### src/rtl/traffic_light_ctrl_if.sv
// Traffic-light interface: carries the 2-bit light code from the sequencer
// (controller/master side) to whatever displays or monitors it (slave side).
interface traffic_light_ctrl_if;
  logic [1:0] out;

  modport controller (output out);
  modport master     (output out);
  modport slave      (input  out);
endinterface

### src/rtl/traffic_light_ctrl.sv
// Free-running green -> yellow -> red sequencer with per-phase dwell counts.
// Define TRAFFIC_LIGHT_CUR_OUT_EN to drive the current phase instead of the look-ahead phase.
module traffic_light_ctrl #(
  parameter int GREEN_CYCLES  = 1,
  parameter int YELLOW_CYCLES = 1,
  parameter int RED_CYCLES    = 1
) (
  input  logic                     clk,
  input  logic                     reset,
  traffic_light_ctrl_if.controller tl
);

  typedef enum logic [1:0] {
    PH_GREEN  = 2'b00,
    PH_YELLOW = 2'b01,
    PH_RED    = 2'b10,
    PH_BAD    = 2'b11
  } phase_e;

  localparam logic [7:0] GREEN_DWELL  = 8'(GREEN_CYCLES);
  localparam logic [7:0] YELLOW_DWELL = 8'(YELLOW_CYCLES);
  localparam logic [7:0] RED_DWELL    = 8'(RED_CYCLES);

  if (GREEN_CYCLES < 1 || GREEN_CYCLES > 255) begin : g_bad_green
    $error("traffic_light_ctrl: GREEN_CYCLES must be in 1..255");
  end
  if (YELLOW_CYCLES < 1 || YELLOW_CYCLES > 255) begin : g_bad_yellow
    $error("traffic_light_ctrl: YELLOW_CYCLES must be in 1..255");
  end
  if (RED_CYCLES < 1 || RED_CYCLES > 255) begin : g_bad_red
    $error("traffic_light_ctrl: RED_CYCLES must be in 1..255");
  end

  // Phase register is plain 2-bit so the unused code 2'b11 stays representable.
  logic [1:0] phase_q, phase_d;
  logic [7:0] cnt_q, cnt_d;
  logic [7:0] dwell;
  logic [1:0] succ;
  logic       illegal;
  logic       last;

  always_ff @(posedge clk or posedge reset) begin
    if (reset) begin
      phase_q <= PH_RED;
      cnt_q   <= 8'd0;
    end else begin
      phase_q <= phase_d;
      cnt_q   <= cnt_d;
    end
  end

  always_comb begin
    dwell   = 8'd1;
    succ    = PH_RED;
    illegal = 1'b0;
    case (phase_q)
      PH_GREEN: begin
        dwell = GREEN_DWELL;
        succ  = PH_YELLOW;
      end
      PH_YELLOW: begin
        dwell = YELLOW_DWELL;
        succ  = PH_RED;
      end
      PH_RED: begin
        dwell = RED_DWELL;
        succ  = PH_GREEN;
      end
      default: begin
        dwell   = 8'd1;
        succ    = PH_RED;
        illegal = 1'b1;
      end
    endcase

    last = (cnt_q == dwell - 8'd1);

    phase_d = phase_q;
    cnt_d   = cnt_q + 8'd1;
    if (illegal) begin
      phase_d = PH_RED;
      cnt_d   = 8'd0;
    end else if (last) begin
      phase_d = succ;
      cnt_d   = 8'd0;
    end

`ifdef TRAFFIC_LIGHT_CUR_OUT_EN
    tl.out = illegal ? PH_RED : phase_q;
`else
    // Look-ahead: show the phase that the next edge will produce.
    if (illegal) begin
      tl.out = PH_RED;
    end else if (last) begin
      tl.out = succ;
    end else begin
      tl.out = phase_q;
    end
`endif
  end

endmodule

### src/flat_wrapper.sv
// flat-port wrapper written by rule: the top's interface ports become plain ports
module traffic_light_ctrl_flat 
#(
  parameter int GREEN_CYCLES  = 1,
  parameter int YELLOW_CYCLES = 1,
  parameter int RED_CYCLES    = 1
)
  (clk, reset, tl_out);
  traffic_light_ctrl_if tl_i ();
  input  logic clk;
  input  logic reset;
  output wire logic [$bits(tl_i.out)-1:0] tl_out;
  assign tl_out = tl_i.out;
  traffic_light_ctrl #(.GREEN_CYCLES(GREEN_CYCLES), .YELLOW_CYCLES(YELLOW_CYCLES), .RED_CYCLES(RED_CYCLES)) u_core (.clk(clk), .reset(reset), .tl(tl_i));
endmodule
### config.mk
export PLATFORM = ihp-sg13g2
export DESIGN_NAME = traffic_light_ctrl_flat
export DESIGN_NICKNAME = d
export VERILOG_FILES = /design/src/rtl/traffic_light_ctrl_if.sv /design/src/rtl/traffic_light_ctrl.sv /design/src/flat_wrapper.sv
export SDC_FILE = /design/constraint.sdc
export NUM_CORES = 1
export LEC_CHECK = 0
export ABC_CLOCK_PERIOD_IN_PS = 1000
export BUFFER_PORTS_ARGS = -buffer_cell sg13g2_buf_2
export CAP_MARGIN = 20
export CORE_AREA = 20 20 83 86
export CTS_CLUSTER_SIZE = 7
export DETAILED_ROUTE_END_ITERATION = 16
export DIE_AREA = 0 0 103 106
export GPL_TIMING_DRIVEN = 0
export PLACE_DENSITY = 0.38
export SETUP_SLACK_MARGIN = 0.02
export SYNTH_ARGS = -nofsm -noshare
export SYNTH_HDL_FRONTEND = slang
export SYNTH_SLANG_ARGS = --single-unit
### constraint.sdc
create_clock -name clk -period 1 [get_ports clk]
set_input_delay 0.1 -clock clk [delete_from_list [all_inputs] [get_ports clk]]
set_output_delay 0.1 -clock clk [all_outputs]
set_load 0.05 [all_outputs]
==> results.cfg, run 1 <==
[placement]
place_area_um2 = 980
gp_congestion = 0.484
dp_hpwl_um = 1080
port_buffers = 3
numPlacedInstances = 54

[finish]
fill_cells = 261
num_antenna_cells = 0
layout-drive-gt1-share_pct = 27.5
nets = 73
stdcell_area_mm2 = 0.00114
area_delta_synth_final_pct = 20.3
fin_util_pct = 30.1
instances_no_fill = 69

[outcome]
violations = setup timing
status = complete, but fails checks

[worst_setup_path]
crit_start = u_core.cnt_q[4]
required_ns = 0.90
crit_type = flip-flop to output pin
regToRegSetupSlack_ns = 0.02
startpoint_type = flip-flop
worstReg2RegStart = u_core.cnt_q[4]
end_kind = output pin
crit_arrival_ns = 0.93
worst-path-max-fanout = 6

[timing]
finClkSkew_ns = 0.00342
whs_ns = 0.193
setup_ws_ns = -0.0301
setup_violations = 2
max_freq_mhz = 971
relSlewSlack_pct = 90.2
rsz0062_at_grt = true
report.final.hold_viol_count = 0
slew_viol_final = 0
fin_crit_ns = 1.03
drv_fanout = 0
tightestPinTransition_ns = 0.245
period_share_pct = 103

[drt]
avgViaCountPerCell = 5.77
wl_per_cell_um = 23.3
totalWireLength_um = 1610
dr_total_vias = 398
ant_nets = 0
drt_first_iter_violations = 21
drc = 0
drt_pass1_iterations = 3

[clock_network]
clkLatencyLatePin_ns = 0.16
cts_tree = done
cts.path.max_buffers = 2
ctsHoldBuffers = 0
cts_max_level = 1
cts_buffers = 3
clock-sinks = 10
cts_root_buf = buf_2
path_clk_slew_ns = 0.06

[synthesis]
yosysTopAreaCellShare_pct = 51.8
ys_seq_elements = 10
synth.net_count = 52
yosysSeqAreaShare_pct = 51.8
ys_top_cells_by_area = dfrbpq_1 (52%), a221oi_1 (6.1%), mux2_1 (5.8%)
syn_area_um2 = 945
yosys.area.top_type = dfrbpq_1
synth_warnings = 1
syn_avg_cell_area_um2 = 18.9
netlist-cell-type-count = 17
netlist_instances = 50

[pwr]
seqPwrFrac_pct = 77.3
switchingPower_w = 0.0000942
p_int_w = 0.000594
p_leak_nw = 169
p_sw_share_pct = 13.7
p_comb_share_pct = 1.1
powerDensity_mw_per_mm2 = 605
clock_power_share_pct = 21.5
ir_drop_mv = 3.84
power_w = 0.000688

[floorplan]
die_h_um = 106
core_mm2 = 0.00377
taps = 0
rows = 16
start_util_pct = 25.0
die_area_mm2 = 0.0109
die_w_um = 103
boundaryPins = 4

[global_route]
grt_pass1_vias = 433
grt_max_degree = 9
track_usage_pct = 2.46
grt_pass1_wl_um = 2710
gr-total-overflow = 0
antenna_found_initial = 0

[hold_path]
hold_class = primary input to async pin

[flow_run]
cap_violations = 0
repair_timing:
action / 4_1_cts / 5_1_grt
hold endpoints to repair: 0 / 0
setup buffers: 10 / 3
gates resized for setup: 11 / 1
setup endpoints to repair: 2 / 3
pin swaps: 3 / 4
metrics by stage:
step	setup slack [ns]	TNS (ns)
global route	-0.105	-0.256
floorplan	0.0610	0
detailed placement	0.0522	0
global placement	0.0446	0
finish	-0.0301	-0.0517
CTS	-0.0497	-0.0934
critical path, stage by stage, from the launching register on:
cell and delay, ns:
dfrbpq_2 0.23, nor4_2 0.15, nand2_2 0.11, mux2_1 0.18, buf_8 0.10
cells by family after synthesis:
group                  share of synthesized area (%)
buffers and inverters                           5.95
multiplexers                                    5.76
flip-flops                                      51.8
AO/OA/AOI/OAI                                   6.14
XOR/XNOR                                        6.14
AND/OR/NAND/NOR                                 24.2
cells in the final DEF, fill, tap and decap left out, types with 3 or more instances in the layout:
master / netlist / final
nand4_1: 3 / 3
nand2b_1: 4 / 4
dfrbpq_2: 0 / 7
buf_8: 1 / 3
mux2_1: 3 / 3
nor2_1: 7 / 7
dfrbpq_1: 10 / 3
inv_1: 6 / 6
a221oi_1: 4 / 4
buf_2: 0 / 5
buf_1: 0 / 12
synthesized netlist by cell type, drive strengths merged:
| cell | count |
|---|---|
| a221oi | 4 |
| and2 | 1 |
| and3 | 1 |
| and4 | 1 |
| buf | 1 |
| dfrbpq | 10 |
| inv | 6 |
| mux2 | 3 |
| nand2 | 2 |
| nand2b | 4 |
| nand3 | 1 |
| nand4 | 3 |
| nor2 | 7 |
| nor4 | 2 |
| xnor2 | 2 |
| xor2 | 2 |
power groups by stage:
stage | sequential (W) | combinational, W | clock (W)
5_1_grt | 0.000530 | 0.00000921 | 0.000173
2_1_floorplan | 0.000541 | 0.00000387 | 0
3_5_place_dp | 0.000541 | 0.00000828 | 0
4_1_cts | 0.000532 | 0.00000831 | 0.000156
6_report | 0.000532 | 0.00000785 | 0.000148
3_3_place_gp | 0.000541 | 0.00000690 | 0
routing by layer:
layer   up-vias  routed length (um)  track usage (%)
Metal5        -                   0                0
Metal4        0                  21                0
Metal3        2                 765             4.18
Metal2      174                 822             5.89
Metal1      222                   -                -
layout make-up:
cell class | count | area [um^2] | share of cell area, %
Multi-Input combinational cell | 33 | 399 | 35.1
Inverter | 6 | 32.7 | 2.87
Timing Repair Buffer | 16 | 152 | 13.4
Sequential cell | 10 | 503 | 44.2
Clock buffer | 3 | 27.2 | 2.39
Buffer | 1 | 23.6 | 2.07
flip-flops by register name, summed over array words and instances, names as in the netlist:
register	cells
u_core.phase_q	2
u_core.cnt_q	8
worst paths after layout:
check | endpoint | cells past startpoint
max in group asynchronous | u_core.cnt_q[4] | 3
min | u_core.cnt_q[7] | 2
min in group clk | u_core.cnt_q[0] | 1
max reg2reg | u_core.cnt_q[0] | 8
max | tl_out[0] | 4
min reg2reg | u_core.cnt_q[0] | 1
No activity file was read; power rests on OpenSTA's default activity.
==> run 2, diff against run 1 <==
CTS_BUF_LIST = sg13g2_buf_16   (was not set)
RECOVER_POWER = 50   (was not set)
==> run 2 against run 1 <==
Compared with the run above:
- combinational power down 2%
- final cell count stayed put
- clock-buffer cell count did not move
- global-route usage barely moved
- the flow now finishes without violations
- clock power grew to 3.8 times the previous value
- largest cell class unchanged
- sequential cell count stayed put
- critical path depth is the same
- highest routed layer is now Metal3
- power rose by 62%
- worst setup slack improved by 0.060 ns
- non-clock buffer count unchanged
- wire length increased by 0.81%
- clock skew down 0.0028 ns
==> results.cfg, run 2 (synthesis results as in run 1) <==
[clock_network]
cts.path.max_buffers = 2
cts_max_level = 1
clock-sinks = 10
clkLatencyLatePin_ns = 0.12
cts_root_buf = buf_16
cts_buffers = 3
ctsHoldBuffers = 0
cts_tree = done
path_clk_slew_ns = 0.02

[worst_setup_path]
end_kind = output pin
worst-path-max-fanout = 4
startpoint_type = flip-flop
slowest_stage = dfrbpq_2
crit_start = u_core.cnt_q[2]
required_ns = 0.90
r2r_cells = 7
r2r_end = u_core.cnt_q[0]
crit_arrival_ns = 0.87
worstSetupEndpoint = tl_out[0]
cpPeakStageDelay_ns = 0.19
worstPathCellList = nor4_2 -> nand2_2 -> mux2_1 -> buf_8
regToRegSetupSlack_ns = 0.09
crit_type = flip-flop to output pin
worstReg2RegStart = u_core.cnt_q[4]

[drt]
avgViaCountPerCell = 5.72
drt_pass1_iterations = 2
totalWireLength_um = 1620
drc = 0
dr_total_vias = 395
ant_nets = 0
wl_per_cell_um = 23.5
drt_first_iter_violations = 15

[timing]
setup_ws_ns = 0.0299
finClkSkew_ns = 0.000572
tightestPinTransition_ns = 0.238
drv_fanout = 0
setup_violations = 0
max_freq_mhz = 1030
rsz0062_at_grt = true
relSlewSlack_pct = 90.5
report.final.hold_viol_count = 0
period_share_pct = 97.0
slew_viol_final = 0
whs_ns = 0.239
fin_crit_ns = 0.970

[floorplan]
die_w_um = 103
start_util_pct = 25.0
rows = 16
boundaryPins = 4
die_h_um = 106
die_area_mm2 = 0.0109
core_mm2 = 0.00377
taps = 0

[finish]
largest_register_ff_count = 8
fill_cells = 254
regArea_um2 = 503
area_delta_synth_final_pct = 31.9
fin_util_pct = 33.0
reg_top3 = u_core.cnt_q (8), u_core.phase_q (2)
nets = 73
stdcell_area_mm2 = 0.00125
final_common_cell = buf_1
multi_input_area_um2 = 399
layout_common_cells = buf_1 (12), nor2_1 (7), dfrbpq_2 (7)
layout-drive-gt1-share_pct = 27.5
top_register = u_core.cnt_q
num_antenna_cells = 0

[hold_path]
hold_class = primary input to async pin

[global_route]
track_usage_pct = 2.42
grt_max_degree = 9
gr-total-overflow = 0
grt_pass1_vias = 427
grt_pass1_wl_um = 2690
antenna_found_initial = 0

[flow_run]
cap_violations = 0

[pwr]
p_leak_nw = 165
ir_drop_mv = 3.86
powerDensity_mw_per_mm2 = 894

[outcome]
status = finished, final reports clean

[placement]
gp_congestion = 0.484
place_area_um2 = 980
post-place-ws_ns = 0.0522
dp_hpwl_um = 1080
port_buffers = 3
run 2: report_power, final:
part           switching [W]  internal, W
sequential                 0     0.000538
combinational     0.00000594   0.00000175
clock               0.000132     0.000436
total               0.000138     0.000976
run 2: through the flow:
stage	power (W)	cells	setup TNS, ns
2_1_floorplan	0.000545	50	0
3_3_place_gp	0.000548	53	0
3_5_place_dp	0.000549	54	0
4_1_cts	0.00112	66	0
5_1_grt	0.00114	69	-0.0671
6_report	0.00111	69	0
run 2: final cells by class:
class | count | share of cell area [%]
flip-flops and latches | 10 | 40.3
multi-input cells | 33 | 32.0
repair buffers | 16 | 12.2
clock buffers | 3 | 10.9
inverters | 6 | 2.62
plain buffers | 1 | 1.89
run 2: worst max-delay path, delay by kind of cell, from the launching register on:
family / cells / cell delay (ns)
buffers and inverters: 1 / 0.10
muxes: 1 / 0.18
and+or+nand+nor: 2 / 0.28
DFF: 1 / 0.19
run 2: worst min-delay path by stage:
stage	startpoint	endpoint	depth (start not counted)
after global placement	u_core.phase_q[1]	u_core.phase_q[1]	1
final	reset	u_core.cnt_q[7]	2
after floorplan	u_core.cnt_q[0]	u_core.cnt_q[0]	1
after CTS	reset	u_core.cnt_q[7]	2
after global routing	reset	u_core.cnt_q[7]	2
after detailed placement	u_core.phase_q[1]	u_core.phase_q[1]	1
run 2: timing repair:
item / in CTS / in global routing
gates resized for setup: 9 / 3
pin swaps: 3 / 3
setup buffers: 9 / 4
setup endpoints to repair: 2 / 3
run 2: layer usage:
layer,global-route usage [%],vias to the layer above,wire length [um]
Metal5,0,-,0
Metal4,0,0,0
Metal3,3.98,0,749
Metal2,5.98,173,873
Metal1,-,222,-
==> run 3, diff against run 2 <==
ABC_CLOCK_PERIOD_IN_PS = 1200   (was 1000)
clock period = 1.2 ns   (was 1 ns; I/O delays follow)
==> run 3 against run 2 <==
Compared with the run above:
- sequential share of layout area is 3.6 points higher
- clock skew is essentially flat
- sequential power shrank 17%
- global-route usage is 0.19 points lower
- via count fell by 11%
- clock-buffer cell count stayed put
- final cell count down 17%
- worst setup slack gained 0.093 ns
- sequential cell count stayed put
- die area unchanged
- critical path depth unchanged
==> results.cfg, run 3 (synthesis results as in run 1) <==
[worst_setup_path]
startpoint_type = flip-flop
worstPathCellList = nor4_2 -> nand2_2 -> mux2_1 -> buf_2
cp_top_family = simple AND/OR/NAND/NOR gates
worst-path-max-fanout = 6
crit_type = flip-flop to output pin
crit_arrival_ns = 0.96
crit_buf_inv = 1
slowest_stage = dfrbpq_1
end_kind = output pin
required_ns = 1.08
cpPeakStageDelay_ns = 0.22

[finish]
fill_cells = 263
area_delta_synth_final_pct = 18.0
final_common_cell = dfrbpq_1
largest_register_ff_count = 8
num_antenna_cells = 0
stdcell_area_mm2 = 0.00112
layout_common_cells = dfrbpq_1 (10), nor2_1 (7), inv_1 (6)
layout-drive-gt1-share_pct = 19.3
regArea_um2 = 490
reg_top3 = u_core.cnt_q (8), u_core.phase_q (2)
fin_util_pct = 29.6
multi_input_area_um2 = 399
top_register = u_core.cnt_q
nets = 61

[timing]
slew_viol_final = 0
relSlewSlack_pct = 90.0
period_share_pct = 89.7
report.final.hold_viol_count = 0
fin_setup_tns_ns = 0
max_freq_mhz = 929
setup_violations = 0
rsz0062_at_grt = false
finClkSkew_ns = 0.000501
fin_crit_ns = 1.08
drv_fanout = 0
tightestPinTransition_ns = 0.251

[floorplan]
taps = 0
die_h_um = 106
core_mm2 = 0.00377
boundaryPins = 4
start_util_pct = 25.0
die_area_mm2 = 0.0109
rows = 16
die_w_um = 103

[pwr]
power_w = 0.000924
ir_drop_mv = 2.18
p_leak_nw = 170
powerDensity_mw_per_mm2 = 828

[clock_network]
cts_root_buf = buf_16
cts_buffers = 3
cts.path.max_buffers = 2
post_cts_resized = 0
post-cts-setup-buffers = 0
cts_tree = done
ctsHoldBuffers = 0
clock-sinks = 10
clkLatencyLatePin_ns = 0.12
path_clk_slew_ns = 0.02
cts_max_level = 1

[placement]
gp_congestion = 0.484
port_buffers = 3
place_area_um2 = 980
dp_hpwl_um = 1080

[drt]
drt_first_iter_violations = 8
avgViaCountPerCell = 6.19
route.metal4.wl_um = 5
drt_pass1_iterations = 4
wl_metal3_um = 721
wl_per_cell_um = 25.5
totalWireLength_um = 1450
dr_total_vias = 353
metal2_length_um = 726
ant_nets = 0
drc = 0

[global_route]
antenna_found_initial = 0
gr-total-overflow = 0
track_usage_pct = 2.23
grt_pass1_vias = 400
grt_max_degree = 9
grt_pass1_wl_um = 2430

[hold_path]
hold_class = primary input to async pin

[outcome]
status = finished, final reports clean

[flow_run]
cap_violations = 0
==> run 3: worst paths after layout <==
| check | startpoint | end | slack, ns | cells after the start |
|---|---|---|---|---|
| worst max-delay path | u_core.cnt_q[0] | tl_out[0] | 0.12 | 4 |
| worst min-delay path | reset | u_core.cnt_q[7] | 0.26 | 2 |
| worst max register to register | u_core.cnt_q[0] | u_core.cnt_q[5] | 0.38 | 4 |
| worst min register to register | u_core.phase_q[1] | u_core.phase_q[1] | 0.34 | 1 |
| max in group asynchronous | reset | u_core.cnt_q[4] | 0.62 | 3 |
| min in group clk | u_core.phase_q[1] | u_core.phase_q[1] | 0.34 | 1 |
==> run 3: power by group <==
group	switching, W	internal, W
Combinational	0.00000519	0.00000146
Clock	0.000107	0.000363
Sequential	0	0.000448
==> run 3: per-layer routing <==
metal,share of wire [%],global-route usage [%]
Metal2,50,5.15
Metal3,50,3.92
Metal4,0.34,0
Metal5,0,0
==> run 3: cell type report <==
class	count	share of cell area [%]
flip-flops and latches	10	43.9
multi-input cells	33	35.8
clock buffers	3	12.2
repair buffers	4	3.09
inverters	6	2.93
plain buffers	1	2.11
==> run 3: per-stage QoR <==
| stage | hold WS (ns) | instances | setup slack, ns |
|---|---|---|---|
| 2_1_floorplan | 0.303 | 50 | 0.261 |
| 3_3_place_gp | 0.338 | 53 | 0.225 |
| 3_5_place_dp | 0.342 | 54 | 0.232 |
| 4_1_cts | 0.266 | 57 | 0.0996 |
| 5_1_grt | 0.284 | 57 | 0.0503 |
| 6_report | 0.262 | 57 | 0.123 |
